$ cat src/rtl/exp_uart_pkg.sv
// Shared constants and state types for the CPC expansion-port UART.
package exp_uart_pkg;

    localparam logic [15:0] DATA_ADDR = 16'hFBD0;
    localparam logic [15:0] STAT_ADDR = 16'hFBD1;

    localparam int STAT_RX_AVAIL   = 0;
    localparam int STAT_TX_NFULL   = 1;
    localparam int STAT_OVERRUN    = 2;
    localparam int STAT_FRAME_ERR  = 3;
    localparam int STAT_TX_IDLE    = 4;
    localparam int STAT_RX_IE      = 5;
    localparam int STAT_TX_IE      = 6;
    localparam int STAT_IRQ        = 7;

    localparam int CTRL_RX_IE      = 0;
    localparam int CTRL_TX_IE      = 1;
    localparam int CTRL_FLUSH      = 7;

    typedef enum logic [1:0] {
        TX_IDLE,
        TX_START,
        TX_DATA,
        TX_STOP
    } tx_state_e;

    typedef enum logic [2:0] {
        RX_IDLE,
        RX_START,
        RX_DATA,
        RX_STOP,
        RX_WAIT_HIGH
    } rx_state_e;

endpackage

$ cat src/rtl/exp_uart_fifo.sv
// Single-clock byte FIFO, 2^AW deep, with show-ahead head and synchronous flush.
module exp_uart_fifo #(
    parameter int AW = 4
) (
    input  logic       clk,
    input  logic       reset,
    input  logic       flush,
    input  logic       push,
    input  logic       pop,
    input  logic [7:0] din,
    output logic [7:0] head,
    output logic       full,
    output logic       empty
);
    localparam int DEPTH = 1 << AW;

    logic [7:0]  mem_q [DEPTH];
    logic [AW:0] wr_ptr_q, wr_ptr_d;
    logic [AW:0] rd_ptr_q, rd_ptr_d;
    logic        do_push, do_pop;

    assign empty   = (wr_ptr_q == rd_ptr_q);
    assign full    = (wr_ptr_q[AW] != rd_ptr_q[AW]) &&
                     (wr_ptr_q[AW-1:0] == rd_ptr_q[AW-1:0]);
    // A pop on a full FIFO frees the slot the same-cycle push needs.
    assign do_pop  = pop & ~empty;
    assign do_push = push & (~full | do_pop);
    assign head    = mem_q[rd_ptr_q[AW-1:0]];

    // NOTE: every always_comb output gets a default first so no latch is inferred.
    always_comb begin
        wr_ptr_d = wr_ptr_q;
        rd_ptr_d = rd_ptr_q;
        if (flush) begin
            wr_ptr_d = '0;
            rd_ptr_d = '0;
        end else begin
            if (do_push) wr_ptr_d = wr_ptr_q + 1'b1;
            if (do_pop)  rd_ptr_d = rd_ptr_q + 1'b1;
        end
    end

    always_ff @(posedge clk or posedge reset) begin
        if (reset) begin
            wr_ptr_q <= '0;
            rd_ptr_q <= '0;
        end else begin
            wr_ptr_q <= wr_ptr_d;
            rd_ptr_q <= rd_ptr_d;
        end
    end

    // NOTE: storage is not reset; the pointers alone define which entries are valid.
    always_ff @(posedge clk) begin
        if (do_push) mem_q[wr_ptr_q[AW-1:0]] <= din;
    end

endmodule

$ cat src/rtl/exp_uart_port.sv
// CPC expansion-port UART: Z80 I/O responder at &FBD0/&FBD1 bridging to an 8N1 line with FIFOs.
module exp_uart_port
    import exp_uart_pkg::*;
#(
    parameter int BAUD_DIV = 278,
    parameter int FIFO_AW  = 4
) (
    input  logic        clk,
    input  logic        reset,
    input  logic [15:0] cpu_addr,
    input  logic [7:0]  cpu_dout,
    input  logic        iorq,
    input  logic        rd,
    input  logic        wr,
    input  logic        m1,
    output logic [7:0]  cpu_din,
    output logic        irq,
    input  logic        rxd,
    output logic        txd
);
    localparam int            CW       = $clog2(BAUD_DIV);
    localparam logic [CW-1:0] BIT_END  = CW'(BAUD_DIV - 1);
    localparam logic [CW-1:0] HALF_END = CW'(BAUD_DIV / 2 - 1);

    logic       sel, is_stat, wr_lvl, rd_lvl, wr_event, rd_done;
    logic       wr_lvl_q, rd_lvl_q, rd_stat_q;
    logic       tx_push, tx_pop, ctrl_wr, flush, rx_pop, stat_clr;
    logic [7:0] tx_head, rx_head, stat;
    logic       tx_full, tx_empty, rx_full, rx_empty, tx_idle, rx_good, rx_bad;
    logic       rx_ie_q, rx_ie_d, tx_ie_q, tx_ie_d, irq_q, irq_d;
    logic       overrun_q, overrun_d, frame_err_q, frame_err_d;

    // Interrupt-acknowledge cycles carry m1 and are never ours.
    assign sel      = iorq & ~m1 & (cpu_addr[15:1] == DATA_ADDR[15:1]);
    assign is_stat  = (cpu_addr[0] == STAT_ADDR[0]);
    assign wr_lvl   = sel & wr;
    assign rd_lvl   = sel & rd;
    assign wr_event = wr_lvl & ~wr_lvl_q;
    assign rd_done  = rd_lvl_q & ~rd_lvl;
    assign tx_push  = wr_event & ~is_stat;
    assign ctrl_wr  = wr_event & is_stat;
    assign flush    = ctrl_wr & cpu_dout[CTRL_FLUSH];
    assign rx_pop   = rd_done & ~rd_stat_q;
    assign stat_clr = rd_done & rd_stat_q;

    exp_uart_fifo #(.AW(FIFO_AW)) u_tx_fifo (
        .clk(clk), .reset(reset), .flush(flush), .push(tx_push), .pop(tx_pop),
        .din(cpu_dout), .head(tx_head), .full(tx_full), .empty(tx_empty)
    );

    // ---------------- transmitter ----------------
    tx_state_e     tx_state_q, tx_state_d;
    logic [CW-1:0] tx_cnt_q, tx_cnt_d;
    logic [2:0]    tx_bit_q, tx_bit_d;
    logic [7:0]    tx_shift_q, tx_shift_d;
    logic          txd_q, txd_d;

    assign tx_idle = tx_empty & (tx_state_q == TX_IDLE);
    assign txd     = txd_q;

    always_comb begin
        tx_state_d = tx_state_q;
        tx_cnt_d   = tx_cnt_q + 1'b1;
        tx_bit_d   = tx_bit_q;
        tx_shift_d = tx_shift_q;
        tx_pop     = 1'b0;
        txd_d      = 1'b1;
        unique case (tx_state_q)
            TX_IDLE: begin
                tx_cnt_d = '0;
                if (!tx_empty) begin
                    tx_pop     = 1'b1;
                    tx_shift_d = tx_head;
                    tx_state_d = TX_START;
                end
            end
            TX_START: begin
                txd_d = 1'b0;
                if (tx_cnt_q == BIT_END) begin
                    tx_cnt_d   = '0;
                    tx_bit_d   = '0;
                    tx_state_d = TX_DATA;
                end
            end
            TX_DATA: begin
                txd_d = tx_shift_q[0];
                if (tx_cnt_q == BIT_END) begin
                    tx_cnt_d   = '0;
                    tx_shift_d = {1'b0, tx_shift_q[7:1]};
                    tx_bit_d   = tx_bit_q + 3'd1;
                    if (tx_bit_q == 3'd7) tx_state_d = TX_STOP;
                end
            end
            TX_STOP: begin
                if (tx_cnt_q == BIT_END) begin
                    tx_cnt_d   = '0;
                    tx_state_d = TX_IDLE;
                end
            end
        endcase
    end

    // NOTE: sequential state is updated with non-blocking assignments only.
    always_ff @(posedge clk or posedge reset) begin
        if (reset) begin
            tx_state_q <= TX_IDLE;
            tx_cnt_q   <= '0;
            tx_bit_q   <= '0;
            tx_shift_q <= '0;
            txd_q      <= 1'b1;
        end else begin
            tx_state_q <= tx_state_d;
            tx_cnt_q   <= tx_cnt_d;
            tx_bit_q   <= tx_bit_d;
            tx_shift_q <= tx_shift_d;
            txd_q      <= txd_d;
        end
    end

    // ---------------- receiver ----------------
    rx_state_e     rx_state_q, rx_state_d;
    logic [CW-1:0] rx_cnt_q, rx_cnt_d;
    logic [2:0]    rx_bit_q, rx_bit_d;
    logic [7:0]    rx_shift_q, rx_shift_d;
    logic          rxd_meta_q, rxd_sync_q, rxd_prev_q;

    always_comb begin
        rx_state_d = rx_state_q;
        rx_cnt_d   = rx_cnt_q + 1'b1;
        rx_bit_d   = rx_bit_q;
        rx_shift_d = rx_shift_q;
        rx_good    = 1'b0;
        rx_bad     = 1'b0;
        unique case (rx_state_q)
            RX_IDLE: begin
                rx_cnt_d = '0;
                if (rxd_prev_q && !rxd_sync_q) rx_state_d = RX_START;
            end
            RX_START: begin
                if (rx_cnt_q == HALF_END) begin
                    rx_cnt_d   = '0;
                    rx_bit_d   = '0;
                    rx_state_d = rxd_sync_q ? RX_IDLE : RX_DATA;
                end
            end
            RX_DATA: begin
                if (rx_cnt_q == BIT_END) begin
                    rx_cnt_d   = '0;
                    rx_shift_d = {rxd_sync_q, rx_shift_q[7:1]};
                    rx_bit_d   = rx_bit_q + 3'd1;
                    if (rx_bit_q == 3'd7) rx_state_d = RX_STOP;
                end
            end
            RX_STOP: begin
                if (rx_cnt_q == BIT_END) begin
                    rx_cnt_d   = '0;
                    rx_good    = rxd_sync_q;
                    rx_bad     = ~rxd_sync_q;
                    rx_state_d = rxd_sync_q ? RX_IDLE : RX_WAIT_HIGH;
                end
            end
            RX_WAIT_HIGH: begin
                rx_cnt_d = '0;
                if (rxd_sync_q) rx_state_d = RX_IDLE;
            end
            default: rx_state_d = RX_IDLE;
        endcase
    end

    always_ff @(posedge clk or posedge reset) begin
        if (reset) begin
            rx_state_q <= RX_IDLE;
            rx_cnt_q   <= '0;
            rx_bit_q   <= '0;
            rx_shift_q <= '0;
            rxd_meta_q <= 1'b1;
            rxd_sync_q <= 1'b1;
            rxd_prev_q <= 1'b1;
        end else begin
            rx_state_q <= rx_state_d;
            rx_cnt_q   <= rx_cnt_d;
            rx_bit_q   <= rx_bit_d;
            rx_shift_q <= rx_shift_d;
            rxd_meta_q <= rxd;
            rxd_sync_q <= rxd_meta_q;
            rxd_prev_q <= rxd_sync_q;
        end
    end

    exp_uart_fifo #(.AW(FIFO_AW)) u_rx_fifo (
        .clk(clk), .reset(reset), .flush(flush), .push(rx_good), .pop(rx_pop),
        .din(rx_shift_q), .head(rx_head), .full(rx_full), .empty(rx_empty)
    );

    // ---------------- control, status, read mux ----------------
    always_comb begin
        rx_ie_d     = rx_ie_q;
        tx_ie_d     = tx_ie_q;
        overrun_d   = overrun_q;
        frame_err_d = frame_err_q;
        if (ctrl_wr) begin
            rx_ie_d = cpu_dout[CTRL_RX_IE];
            tx_ie_d = cpu_dout[CTRL_TX_IE];
        end
        if (stat_clr) begin
            overrun_d   = 1'b0;
            frame_err_d = 1'b0;
        end
        if (rx_good && rx_full && !rx_pop) overrun_d = 1'b1;
        if (rx_bad) frame_err_d = 1'b1;
        // Flush beats a same-cycle completion: the byte is lost without an overrun.
        if (flush) begin
            overrun_d   = 1'b0;
            frame_err_d = 1'b0;
        end
        irq_d = (rx_ie_q & ~rx_empty) | (tx_ie_q & tx_idle);
    end

    always_ff @(posedge clk or posedge reset) begin
        if (reset) begin
            wr_lvl_q    <= 1'b0;
            rd_lvl_q    <= 1'b0;
            rd_stat_q   <= 1'b0;
            rx_ie_q     <= 1'b0;
            tx_ie_q     <= 1'b0;
            overrun_q   <= 1'b0;
            frame_err_q <= 1'b0;
            irq_q       <= 1'b0;
        end else begin
            wr_lvl_q    <= wr_lvl;
            rd_lvl_q    <= rd_lvl;
            if (rd_lvl) rd_stat_q <= is_stat;
            rx_ie_q     <= rx_ie_d;
            tx_ie_q     <= tx_ie_d;
            overrun_q   <= overrun_d;
            frame_err_q <= frame_err_d;
            irq_q       <= irq_d;
        end
    end

    always_comb begin
        stat                 = '0;
        stat[STAT_RX_AVAIL]  = ~rx_empty;
        stat[STAT_TX_NFULL]  = ~tx_full;
        stat[STAT_OVERRUN]   = overrun_q;
        stat[STAT_FRAME_ERR] = frame_err_q;
        stat[STAT_TX_IDLE]   = tx_idle;
        stat[STAT_RX_IE]     = rx_ie_q;
        stat[STAT_TX_IE]     = tx_ie_q;
        stat[STAT_IRQ]       = irq_q;
        cpu_din              = 8'hFF;
        if (rd_lvl) cpu_din = is_stat ? stat : (rx_empty ? 8'hFF : rx_head);
    end

    assign irq = irq_q;

endmodule

$ cat config.mk
export PLATFORM = ihp-sg13g2
export DESIGN_NAME = exp_uart_port
export DESIGN_NICKNAME = d
export VERILOG_FILES = /design/src/rtl/exp_uart_pkg.sv /design/src/rtl/exp_uart_fifo.sv /design/src/rtl/exp_uart_port.sv
export SDC_FILE = /design/constraint.sdc
export NUM_CORES = 1
export LEC_CHECK = 0
export BUFFER_PORTS_ARGS = -buffer_cell sg13g2_buf_2
export CAP_MARGIN = 20
export CORE_MARGIN = 20
export CORE_UTILIZATION = 65
export CTS_BUF_LIST = sg13g2_buf_8
export DETAILED_ROUTE_END_ITERATION = 8
export PLACE_DENSITY = 0.93
export SYNTH_ARGS = -nofsm -noshare
export SYNTH_HDL_FRONTEND = slang
export SYNTH_SLANG_ARGS = --single-unit
$ cat constraint.sdc
create_clock -name clk -period 4.3 [get_ports clk]
set_clock_uncertainty 0.2 [all_clocks]
set_input_delay 0.645 -clock clk [delete_from_list [all_inputs] [get_ports clk]]
set_output_delay 0.645 -clock clk [all_outputs]
set_load 0.005 [all_outputs]
==> results of run 1 <==
[synth_stat cells, types with 7 or more instances]
library cell       n
sg13g2_dfrbpq_1  333
sg13g2_a22oi_1    60
sg13g2_nand2_1    29
sg13g2_a21o_1      8
sg13g2_xnor2_1    17
sg13g2_and2_1     29
sg13g2_mux4_1     64
sg13g2_mux2_1    278
sg13g2_nor4_2     18
sg13g2_a221oi_1    7
sg13g2_nand4_1    10
sg13g2_nand2b_1   15
sg13g2_nor3_1     18
sg13g2_buf_4      15
sg13g2_nor2b_1    20
sg13g2_xor2_1     14
sg13g2_nand3_1    11
sg13g2_buf_2      26
sg13g2_nor2_1     55
sg13g2_or2_1      10
sg13g2_a21oi_1    30
sg13g2_inv_1      35
sg13g2_o21ai_1    22
sg13g2_buf_8      31
sg13g2_buf_1      74
sg13g2_nor4_1     40
[metal layers]
| layer | part of all wire (%) | global-route usage, % | wire length (µm) |
|---|---|---|---|
| Metal5 | 0.077 | 0 | 40 |
| Metal3 | 39 | 14.4 | 20200 |
| Metal4 | 6.5 | 1.00 | 3380 |
| Metal2 | 55 | 27.7 | 28400 |
[per-stage QoR]
step                      setup slack, ns  util [%]  std cells  hold WS [ns]  total power [µW]
after floorplan                      1.91         -       1552       -0.0164              4340
after global placement               1.42      69.0       1546       -0.0142              4360
after detailed placement             1.35      69.0       1546       -0.0140              4360
after CTS                            1.21      72.0       1605        0.0891              6080
after global routing                 1.09      72.0       1605         0.102              6200
final                                1.23      72.0       1605        0.0860              6080
[cell families (layout without fill, tap and decap cells)]
group | Yosys count | after routing | synth area share [%]
AND/OR/NAND/NOR | 281 | 281 | 9.34
AO/OA/AOI/OAI | 127 | 127 | 4.37
multiplexers | 342 | 342 | 24.6
XOR/XNOR | 31 | 31 | 1.48
flip-flops | 333 | 333 | 53.7
buffers and inverters | 182 | 235 | 6.45
other | 1 | 256 | 0.0239
[power by group through the flow]
stage	Combinational, µW	Sequential, µW	Clock, µW
floorplan	90.1	4250	0
global placement	108	4250	0
detailed placement	110	4250	0
CTS	111	4210	1760
global route	134	4200	1870
finish	119	4210	1760
[worst max-delay path, cell delays in order (launching register included)]
cell and delay [ns]:
sg13g2_dfrbpq_1 0.40, sg13g2_buf_1 0.33, sg13g2_buf_1 0.41, sg13g2_mux4_1 0.35, sg13g2_a22oi_1 0.12, sg13g2_and2_1 0.11
sg13g2_a22oi_1 0.09, sg13g2_buf_2 0.11
[sequential cells by signal, summed over array words and instances (netlist names), 2 cells and up]
register            flops
u_rx_fifo.rd_ptr_q      5
tx_state_q              2
tx_cnt_q                9
rx_bit_q                3
u_tx_fifo.mem_q       128
rx_cnt_q                9
u_rx_fifo.wr_ptr_q      5
tx_bit_q                3
tx_shift_q              8
rx_shift_q              8
u_tx_fifo.wr_ptr_q      5
u_tx_fifo.rd_ptr_q      5
u_rx_fifo.mem_q       128
rx_state_q              3
[cell type report]
| class | instances | area [µm²] | area share [%] |
|---|---|---|---|
| tie cells | 256 | 1860 | 5.64 |
| clock buffers | 58 | 1370 | 4.15 |
| inverters | 35 | 191 | 0.578 |
| repair buffers | 142 | 1110 | 3.38 |
| multi-input cells | 781 | 12100 | 36.7 |
| flip-flops and latches | 333 | 16300 | 49.5 |
[how the worst min path moves through the flow]
stage                          start          to  cells past startpoint
after global routing      rxd_sync_q  rxd_prev_q                      0
after floorplan           rxd_meta_q  rxd_sync_q                      0
after CTS                 rxd_sync_q  rxd_prev_q                      0
after global placement    rxd_meta_q  rxd_sync_q                      0
after detailed placement  rxd_meta_q  rxd_sync_q                      0
final                     rxd_sync_q  rxd_prev_q                      0
==> summary.md, run 1 <==
The run finished with clean final reports. The top cell type's share of synthesized area is 53.7%, and the number of maximum-capacitance constraint violations is 0. Element type at the critical path end: an output pin. The final layout net count was 1631; the setup fix buffers added after clock tree synthesis was 0. The post-synthesis cell count was 1297; the number of max-fanout violations in the final report was 0. The floorplan step defined a core boundary enclosing 0.0457 mm².

After clock tree synthesis, the clock-pin slew on the worst setup and hold paths is 0.04 ns. The logs give 0.29 ns for the clock latency reported for the late side of the worst-skew pair and 38.9 mm for the post-DP HPWL. The path depth of the worst reg2reg path works out to 7.

The logs give 0 for the count of endpoints failing hold in the final timing report and 0.0316 mm² for the cell area after placement. Across the placement rows, the number of tap cells is 0. The run gives 52.0 mm as the total detailed-routing wirelength. Setup repair after global routing left no endpoint under its margin. The count of buffers added on input and output ports is 40. The height of the die was 256 µm; the reported net switching power was 863 µW. In this run the worst setup path terminates at cpu_din[1].

Top fanout value on the critical path: 8. The hold buffer count at cts is 1. Final-report setup violation count: 0.

The die covers 0.0656 mm². Summing the sequential cell areas from Yosys gives 53.7% of the chip area. The maximum number of pins on one net before global-route repair came out at 9. The main flop type after synthesis is sg13g2_dfrbpq_1. In this run the cell area of the synthesized design comes to 0.0304 mm².

For the worst setup path, the data arrival time is 2.22 ns. Of the cells placed in the final design, the portion with a size suffix greater than 1 is 7.54%. After detailed routing, the number of remaining DRC violations is 0. The number of standard-cell rows in the floorplan was 56; the sequential cell fraction of total power was 69.2%. Cell at the root of the clock tree: sg13g2_buf_8. TritonCTS built the clock tree. Detailed router's first-iteration violation count: 722. In this run the horizontal extent of the chip is 256 µm. The routed via count came out at 11000.

The part of the cycle the worst path needs works out to 71.3%. The tools report the deepest clock path buffer count as 3. In the layout the commonest cells are sg13g2_dfrbpq_1, sg13g2_mux2_1, sg13g2_tiehi.

Global routing used 10.4% of the available tracks across all layers. The max-slew violation count was 0; the post-route minimum period was 3.07 ns. The global-route wire length before repair is 80.6 mm. STA puts the critical path data required time at 3.45 ns. Ranked by total cell area, the synthesized netlist is headed by sg13g2_dfrbpq_1, sg13g2_mux2_1, sg13g2_mux4_1.

The tools report the H-tree depth as 3. Cell type with the largest total area after synthesis: sg13g2_dfrbpq_1. Pin slew with the least headroom to its limit: 0.726 ns.

The post-cts resize count was 0; the worst slew margin relative to its limit was 71.0%. The type of the most critical hold path was register to register. The clock network fraction of total power is 28.9%, and the internal power is 5220 µW. The repair_antennas step left the layout with diodes totalling 0. At the end of routability-driven placement, the weighted congestion stood at 0.467.

Net switching is 14.2% of the power. The initial utilization of the core area, before any placement, comes to 66.4%. STA classifies the critical path startpoint as a register. The worst register-to-register path begins at u_rx_fifo.rd_ptr_q[0].

In this run the critical register-to-register path is captured at u_rx_fifo.mem_q[0][1]. For the number of filler instances in the final layout, the log shows 1753. After detailed routing, the number of vias per cell comes to 6.82. The combinational group share of total power came out at 2.0%. In this run the worst setup path begins at u_rx_fifo.rd_ptr_q[0]. Summed over all failing endpoints, the final setup total negative slack is 0 ns. Power spread over the standard cell area amounts to 185 mW/mm².

The highest ir drop seen on vdd was 2.61 mV. The count of clock tree sinks was 333. Most common cell after layout, fill and taps aside: sg13g2_dfrbpq_1. The total overflow left after global routing is 0. In this run, distinct cell masters in the synthesized netlist total 36. Counting flops and latches in the post-synthesis netlist gives 333. In this run the register-to-register setup slack is 1.76 ns. The logs give 0 for the initial antenna violation count and 0.0329 mm² for the final non-filler cell area. The via count of the first global-routing pass was 11100; the fmax was 326 MHz. The routed length per instance is 32.4 µm. The area overhead of the layout relative to synthesis is 8.44%. Dividing the synthesized area by the synthesized cell count gives 23.4 µm². The category of the critical setup timing path is register to output pin.

The total number of yosys warnings was 1. The antenna violation net count after detailed routing is 0, and the leakage dissipation is 1.02 µW. For this design the top-level I/O count stands at 41. Before antenna repair, the detailed router went through 5 iterations. For the number of buffers added by the clock tree synthesis step, the log shows 51.
Note: power is estimated with default switching activity, not from simulation.
==> inputs of run 2 (changes only) <==
--- a/config.mk
+++ b/config.mk
@@ -5,13 +5,14 @@
 export SDC_FILE = /design/constraint.sdc
 export NUM_CORES = 1
 export LEC_CHECK = 0
+export ABC_AREA = 1
 export BUFFER_PORTS_ARGS = -buffer_cell sg13g2_buf_2
 export CAP_MARGIN = 20
 export CORE_MARGIN = 20
-export CORE_UTILIZATION = 65
+export CORE_UTILIZATION = 63
 export CTS_BUF_LIST = sg13g2_buf_8
 export DETAILED_ROUTE_END_ITERATION = 8
-export PLACE_DENSITY = 0.93
+export PLACE_DENSITY = 0.91
 export SYNTH_ARGS = -nofsm -noshare
 export SYNTH_HDL_FRONTEND = slang
 export SYNTH_SLANG_ARGS = --single-unit
==> constraint.sdc (replaced) <==
create_clock -name clk -period 3 [get_ports clk]
set_clock_uncertainty 0.2 [all_clocks]
set_input_delay 0.45 -clock clk [delete_from_list [all_inputs] [get_ports clk]]
set_output_delay 0.45 -clock clk [all_outputs]
set_load 0.005 [all_outputs]
==> run 2 against run 1 <==
The flow now finishes with violations (negative hold slack). Routed wire length up 15%. Largest power group unchanged. Highest routed layer unchanged. Clock power up 44%. Register-to-register slack worse by 0.83 ns. Sequential cell count unchanged. Worst setup slack worse by 0.77 ns. Area after synthesis up 2.2%. Non-clock buffer count up 55. Core utilization down 1.7 points.
==> summary.md, run 2 <==
The global-route wire length before repair is 94.7 mm (was 80.6 mm), and the routability-driven placement congestion ratio is 0.511 (was 0.467). Setup repair after global routing left no endpoint under its margin. The most numerous cell in the Yosys netlist is sg13g2_nand2_1 (was sg13g2_dfrbpq_1). For the hold buffer count at cts, the log shows 0 (was 1).

The run gives 1 (unchanged) as the total number of yosys warnings. The logs give 2002 (was 1297) for the post-synthesis cell count and 70.4% (was 72.0%) for the final core utilization. The pin slew with the least headroom to its limit was 0.519 ns (was 0.726 ns).

Global route total overflow: 0 (unchanged). The run gives 1.89 ns (was 2.22 ns) as the arrival time of the worst setup path. The post-route minimum period was 2.54 ns; the maximum number of pins on one net before global-route repair was 9 (unchanged). The tools report the cell area after placement as 0.0328 mm² (was 0.0316 mm²). The startpoint type of the worst setup path was a primary input (was a register). Leakage dissipation: 1.09 µW (was 1.02 µW). The tools report the element type at the critical path end as an output pin (unchanged).

The run gives 2.35 ns (was 3.45 ns) as the critical path data required time. The tools report the fmax as 393 MHz. The run gives 0.486 ns (was 1.35 ns) as the post-placement worst setup slack. Start point of the worst min-delay path: rxd_meta_q (was rxd_sync_q). The main flop type after synthesis was sg13g2_dfrbpq_1 (unchanged).

The run finished, with violations left. The width of the chip came out at 262 µm (was 256 µm). Post-synth top cells: sg13g2_nand2_1, sg13g2_dfrbpq_1, sg13g2_nand3_1 (was sg13g2_dfrbpq_1, sg13g2_mux2_1, sg13g2_buf_1). The fraction of final layout cells with drive strength greater than 1 was 10.2% (was 7.54%); the via count of the first global-routing pass was 14300 (was 11100). The accumulated negative setup slack is 0 ns (unchanged). The number of vias per cell is 6.12 (was 6.82). The count of clock tree sinks is 333 (unchanged). The total detailed-routing wirelength was 59.8 mm (was 52.0 mm). The run gives 0.0342 mm² (was 0.0329 mm²) as the final non-filler cell area.

The category of the critical setup timing path was primary input to output pin (was register to output pin). The run gives 25.5 mm (was 20.2 mm) as the routed length on Metal3. The count of antenna diodes in the layout is 0 (unchanged), and the core area is 0.0486 mm² (was 0.0457 mm²). The logs give 0.0311 mm² (was 0.0304 mm²) for the cell area after synthesis and 0 (unchanged) for the number of max-fanout violations in the final report.

The count of port buffers added during placement is 40 (unchanged), and the count of endpoints failing hold in the final timing report is 1 (was 0). The tools report the routed via count as 14500 (was 11000). Number of synthesized register bits: 333 (unchanged). The area overhead of the layout relative to synthesis is 10.1% (was 8.44%). The final layout net count was 2399 (was 1631); the clock-pin slew on the worst setup and hold paths was 0.03 ns (was 0.04 ns). Top fanout value on the critical path: 8 (unchanged).

The first-pass detailed-route iteration total was 5 (unchanged); the number of different library cells in the post-synthesis netlist was 35 (was 36). The number of standard-cell rows in the floorplan was 58 (was 56). The initial antenna violation count was 0 (unchanged). The antenna violation net count after detailed routing was 0 (unchanged). The clock latency reported for the late side of the worst-skew pair was 0.30 ns (was 0.29 ns). For the deepest clock path buffer count, the log shows 3 (unchanged).

The run gives 11.4% (was 10.4%) as the overall global routing resource usage. The routed length per instance was 25.2 µm (was 32.4 µm). The worst slew margin relative to its limit was 79.3% (was 71.0%).

The type of the most critical hold path is register to register (unchanged). The number of buffers added by the clock tree synthesis step came out at 51 (unchanged). For the initial core utilization, the log shows 63.9% (was 66.4%). The post-cts resize count came out at 0 (unchanged). The tools report the final-report setup violation count as 0 (unchanged). The number of ports placed on the die boundary came out at 41 (unchanged). The cell at the root of the clock tree was sg13g2_buf_8 (unchanged). The height of the die came out at 262 µm (was 256 µm). Most common cell after layout, fill and taps aside: sg13g2_nand2_1 (was sg13g2_dfrbpq_1).

The cell type with the largest total area after synthesis was sg13g2_dfrbpq_1 (unchanged). The post-DP HPWL came out at 45.7 mm (was 38.9 mm). The tools report the source of the critical timing path as cpu_addr[10] (was u_rx_fifo.rd_ptr_q[0]).

The synthesized area per cell works out to 15.5 µm² (was 23.4 µm²). The logs give -0.00225 ns (was 0.0860 ns) for the smallest hold slack and 52.5% (was 53.7%) for the proportion of synthesized chip area in sequential cells. The tools report the setup fix buffers added after clock tree synthesis as 0 (unchanged). The tools report the length of routed wiring on Metal2 as 29.4 mm (was 28.4 mm).

TritonCTS built the clock tree. The tools report the max-slew violation count as 0 (unchanged). Most area-consuming cells after synthesis: sg13g2_dfrbpq_1, sg13g2_nand2_1, sg13g2_nand3_1 (was sg13g2_dfrbpq_1, sg13g2_mux2_1, sg13g2_mux4_1). The run gives 906 (was 722) as the detailed router's first-iteration violation count. Commonest non-fill, non-tap cells in the layout: sg13g2_nand2_1, sg13g2_dfrbpq_1, sg13g2_tiehi (was sg13g2_dfrbpq_1, sg13g2_mux2_1, sg13g2_tiehi). The startpoint of the worst register-to-register path was u_tx_fifo.wr_ptr_q[3] (was u_rx_fifo.rd_ptr_q[0]). The number of filler instances in the final layout was 2173 (was 1753); the H-tree depth was 3 (unchanged). The total die area was 0.0687 mm² (was 0.0656 mm²). The number of well taps was 0 (unchanged).

The top cell type's share of synthesized area is 52.5% (was 53.7%). The run gives 0.459 ns (was 1.23 ns) as the smallest setup slack after layout. The highest ir drop seen on vdd is 5.95 mV (was 2.61 mV). The Metal4 layer wire length in the routed design was 4.77 mm (was 3.38 mm); the post-detailed-route DRC marker count was 0 (unchanged). The final reports fail on negative hold slack. Of the available clock period, the critical path in the final layout requires 84.7%. The power density of the placed cells works out to 257 mW/mm² (was 185 mW/mm²). The number of maximum-capacitance constraint violations is 0 (unchanged).
run 2: final timing paths:
kind	to	cells past startpoint	slack, ns
worst min register to register	rxd_sync_q	0	-0.002
worst max-delay path	cpu_din[6]	10	0.46
min in group asynchronous	tx_cnt_q[1]	2	0.29
worst min-delay path	rxd_sync_q	0	-0.002
worst max register to register	u_tx_fifo.mem_q[13][5]	12	0.93
max in group asynchronous	frame_err_q	5	1.64
run 2: kinds of logic (layout without fill, tap and decap cells):
family | Yosys count | in the layout | share of synthesized area [%]
xor gates and xnor gates | 17 | 17 | 0.795
DFF | 333 | 333 | 52.5
buffers and inverters | 248 | 364 | 7.51
and+or+nand+nor | 1151 | 1151 | 31.3
AOI/OAI and AO/OA | 244 | 244 | 7.41
other | 1 | 256 | 0.0234
muxes | 8 | 8 | 0.467
run 2: layout make-up:
class | instances | area, µm² | share of cell area (%)
multi-input cells | 1420 | 12400 | 36.3
tie cells | 256 | 1860 | 5.43
inverters | 109 | 757 | 2.21
repair buffers | 197 | 1500 | 4.40
flip-flops and latches | 333 | 16300 | 47.7
clock buffers | 58 | 1370 | 4.00
run 2: metrics by stage:
| stage | cells | power [µW] | hold WS, ns |
|---|---|---|---|
| after global placement | 2315 | 6300 | -0.0101 |
| after floorplan | 2257 | 6260 | -0.0164 |
| final | 2373 | 8790 | -0.00225 |
| after detailed placement | 2315 | 6310 | -0.0138 |
| after global routing | 2373 | 8950 | 0.00299 |
| after CTS | 2373 | 8770 | 0.00160 |
run 2: critical path: stages:
cell	delay (ns)
sg13g2_buf_2	0.06
sg13g2_nor2_1	0.07
sg13g2_nand3_1	0.13
sg13g2_inv_1	0.07
sg13g2_nand3_1	0.24
sg13g2_inv_1	0.12
sg13g2_nand3_1	0.38
sg13g2_a21oi_1	0.17
sg13g2_a21oi_1	0.09
sg13g2_buf_2	0.10
run 2: report_power, final:
| group | internal [µW] | switching (µW) |
|---|---|---|
| sequential | 6020 | 22.8 |
| clock | 1420 | 1100 |
| combinational | 51.3 | 164 |
run 2: layer usage:
metal | global-route usage [%] | share of wire [%] | up-vias
Metal5 | 0 | 0.14 | -
Metal4 | 1.24 | 8.0 | 10
Metal3 | 17.3 | 43 | 665
Metal2 | 28.3 | 49 | 6597
Metal1 | - | - | 7245
==> inputs of run 3 (changes only) <==
--- a/config.mk
+++ b/config.mk
@@ -9,10 +9,10 @@
 export BUFFER_PORTS_ARGS = -buffer_cell sg13g2_buf_2
 export CAP_MARGIN = 20
 export CORE_MARGIN = 20
-export CORE_UTILIZATION = 63
+export CORE_UTILIZATION = 57
 export CTS_BUF_LIST = sg13g2_buf_8
 export DETAILED_ROUTE_END_ITERATION = 8
-export PLACE_DENSITY = 0.91
+export PLACE_DENSITY = 0.87
 export SYNTH_ARGS = -nofsm -noshare
 export SYNTH_HDL_FRONTEND = slang
 export SYNTH_SLANG_ARGS = --single-unit
==> constraint.sdc (replaced) <==
create_clock -name clk -period 2.15 [get_ports clk]
set_clock_uncertainty 0.2 [all_clocks]
set_input_delay 0.3225 -clock clk [delete_from_list [all_inputs] [get_ports clk]]
set_output_delay 0.3225 -clock clk [all_outputs]
set_load 0.005 [all_outputs]
==> run 3 against run 2 <==
The run now ends clean. Global-route usage shrank 1.0 points. Die area up 8.9%. Clock power rose by 39%. Non-clock buffer count up 44. Via count is 0.35% lower. Sequential share of layout area shrank 0.77 points. Combinational power up 38%. Critical endpoint is now cpu_din[0]. Largest cell class unchanged. Highest routed layer unchanged.
==> summary.md, run 3 (same netlist as run 2, synthesis figures left out) <==
The multi-input combinational cell area was 0.0124 mm² (about the same); the maximum number of pins on one net before global-route repair was 9 (unchanged). The flow ran to the end, and the final reports show no timing, DRC or antenna violations. The count of port buffers added during placement is 40 (unchanged). The setup slack of the most critical reg-to-reg path is 0.19 ns (was 0.93 ns). The run gives 0 (was 1) as the count of endpoints failing hold in the final timing report. The routed via count came out at 14500 (about the same). TritonCTS built the clock tree.

The tools report the number of max-fanout violations in the final report as 0 (unchanged). The routed length on Metal3 is 24.9 mm (was 25.5 mm), and the power density of the placed cells is 352 mW/mm² (was 257 mW/mm²). Setup repair after global routing could not meet its margin everywhere. For the critical path data required time, the log shows 1.63 ns (was 2.35 ns).

The pin slew with the least headroom to its limit was 0.477 ns (was 0.519 ns). The height of the die was 273 µm (was 262 µm); the fraction of final layout cells with drive strength greater than 1 was 12.0% (was 10.2%). The logs give 10.4% (was 11.4%) for the overall global routing resource usage and 3 (unchanged) for the deepest clock path buffer count.

The number of maximum-capacitance constraint violations is 0 (unchanged), and the leakage dissipation is 1.37 µW (was 1.09 µW). The width of the chip is 273 µm (was 262 µm). Part of the cycle the worst path needs: 95.8%. The element type at the critical path end is an output pin (unchanged). Startpoint of the worst register-to-register path: rx_cnt_q[7] (was u_tx_fifo.wr_ptr_q[3]). The number of buffers added by the clock tree synthesis step was 51 (unchanged); the number of ports placed on the die boundary was 41 (unchanged). The top fanout value on the critical path is 8 (unchanged). The storage element area was 0.0163 mm² (about the same); the hold-critical path depth was 0 (unchanged). The tools report the final cell count without fillers as 2418 (was 2373). The count of antenna diodes in the layout is 0 (unchanged).

The routed length per instance is 24.6 µm (was 25.2 µm). First-pass detailed-route iteration total: 5 (unchanged). The start point of the worst min-delay path is rxd_meta_q (unchanged). The core area is 0.0537 mm² (was 0.0486 mm²). The category of the critical setup timing path is register to output pin (was primary input to output pin). The post-detailed-route DRC marker count was 0 (unchanged); the total die area was 0.0748 mm² (was 0.0687 mm²).

The area overhead of the layout relative to synthesis works out to 11.9% (was 10.1%). The run gives 0 (unchanged) as the global route total overflow. The run gives 485 MHz as the fmax. Initial antenna violation count: 0 (unchanged). Length of routed wiring on Metal2: 30.6 mm (was 29.4 mm).

The tools report the startpoint type of the worst setup path as a register (was a primary input). Via count of the first global-routing pass: 14200 (was 14300). The post-DP HPWL is 45.3 mm (was 45.7 mm), and the H-tree depth is 3 (unchanged).

Worst min-delay path endpoint: rxd_sync_q (unchanged). The worst slew margin relative to its limit is 81.0% (was 79.3%). The clock-pin slew on the worst setup and hold paths came out at 0.03 ns (about the same). The detailed router's first-iteration violation count came out at 1014 (was 906). The placed cell count is 2342 (was 2315), and the highest ir drop seen on vdd is 11.2 mV (was 5.95 mV). Cell at the root of the clock tree: sg13g2_buf_8 (unchanged). The total detailed-routing wirelength was 59.6 mm (was 59.8 mm); the antenna violation net count after detailed routing was 0 (unchanged).

The initial core utilization came out at 57.9% (was 63.9%). The type of the most critical hold path was register to register (unchanged). The clock network fraction of total power was 28.7% (about the same); the smallest hold slack was 0.000475 ns (was -0.00225 ns). The internal power was 10400 µW (was 7500 µW). Reported net switching power: 1810 µW (was 1290 µW).

The share of total power consumed by net switching is 14.8% (was 14.7%). The max-slew violation count came out at 0 (unchanged). The Metal4 layer wire length in the routed design is 4.06 mm (was 4.77 mm).

The most common cell after layout, fill and taps aside was sg13g2_nand2_1 (unchanged). The clock latency reported for the late side of the worst-skew pair was 0.30 ns (about the same); the final layout net count was 2443 (was 2399). Arrival time of the worst setup path: 1.54 ns (was 1.89 ns).

The total power draw came out at 12200 µW (was 8790 µW). The number of vias per cell works out to 5.98 (was 6.12). The routability-driven placement congestion ratio came out at 0.509 (was 0.511). The path depth of the worst reg2reg path was 9 (was 12); the post-route minimum period was 2.06 ns.

The number of filler instances in the final layout was 2621 (was 2173); the number of standard-cell rows in the floorplan was 61 (was 58). The worst flop-to-flop path endpoint is u_rx_fifo.mem_q[5][0] (was u_tx_fifo.mem_q[13][5]). The combinational group share of total power is 2.4% (was 2.5%), and the sequential cell fraction of total power is 68.9% (was 68.8%).

The final-report setup violation count is 0 (unchanged). Commonest non-fill, non-tap cells in the layout: sg13g2_nand2_1, sg13g2_dfrbpq_1, sg13g2_tiehi (unchanged). The count of clock tree sinks is 333 (unchanged). The global-route wire length before repair is 92.9 mm (was 94.7 mm), and the number of well taps is 0 (unchanged).
## run 3: changes by cell type in the layout (fill, tap and decap cells not counted), moves of 2 or more
cell,change
sg13g2_buf_2,+21
sg13g2_buf_4,+18
sg13g2_inv_2,+3
sg13g2_buf_8,+2
sg13g2_dlygate4sd3_1,+2
## run 3: repair_timing
item / in CTS / in global routing
pin swaps: 1 / 8
hold endpoints to repair: 2 / 0
gates resized for setup: 3 / 26
endpoints found under the setup margin: 8 / 15
setup buffers: 3 / 13
hold buffers: 2 / 0
## run 3: stage by stage
| stage | area, µm² | util [%] | worst slack (ns) | TNS, ns |
|---|---|---|---|---|
| finish | 34800 | 64.8 | 0.0901 | 0 |
| global route | 34800 | 64.8 | -0.0143 | -0.0472 |
| CTS | 34500 | 64.4 | 0.0225 | 0 |
| detailed placement | 33100 | 61.7 | 0.0609 | 0 |
| global placement | 33100 | 61.7 | 0.112 | 0 |
| floorplan | 32900 | - | 0.0818 | 0 |
## run 3: worst max path at each step
| stage | start | to | slack, ns | cells after the start |
|---|---|---|---|---|
| final | u_rx_fifo.rd_ptr_q[0] | cpu_din[0] | 0.09 | 10 |
| after global routing | u_rx_fifo.rd_ptr_q[0] | cpu_din[1] | -0.01 | 10 |
| after CTS | u_rx_fifo.rd_ptr_q[1] | cpu_din[4] | 0.02 | 9 |
| after detailed placement | cpu_addr[9] | u_tx_fifo.mem_q[9][7] | 0.06 | 14 |
| after global placement | cpu_addr[14] | cpu_din[6] | 0.11 | 12 |
| after floorplan | reset | frame_err_q | 0.08 | 1 |
## run 3: cell type report
type                    instances  share of cell area, %
flip-flops and latches        333                   46.9
multi-input cells            1420                   35.7
repair buffers                241                   5.92
tie cells                     256                   5.34
clock buffers                  57                   3.87
inverters                     109                   2.19
clock inverters                 2                 0.0365
## run 3: power by group through the flow
| stage | Sequential [µW] | Clock [µW] | Combinational [µW] |
|---|---|---|---|
| 2_1_floorplan | 8510 | 0 | 229 |
| 4_1_cts | 8430 | 3520 | 285 |
| 3_3_place_gp | 8520 | 0 | 272 |
| 5_1_grt | 8430 | 3740 | 336 |
| 6_report | 8430 | 3510 | 298 |
| 3_5_place_dp | 8520 | 0 | 282 |
## run 3: worst max-delay path: stages (launching register included)
cell and delay, ns:
sg13g2_dfrbpq_2 0.25, sg13g2_inv_2 0.08, sg13g2_buf_4 0.14, sg13g2_buf_1 0.13, sg13g2_nand2b_1 0.08, sg13g2_nand3_1 0.05, sg13g2_nand3_1 0.14, sg13g2_nand3_1 0.09
sg13g2_nor2b_1 0.11, sg13g2_a22oi_1 0.07, sg13g2_buf_2 0.10
## run 3: metal layers
layer	GRT usage, %	part of all wire [%]	vias to the layer above
Metal1	-	-	7345
Metal2	26.3	51	6571
Metal3	15.6	42	545
Metal4	0.684	6.8	5
Metal5	0	0.055	-
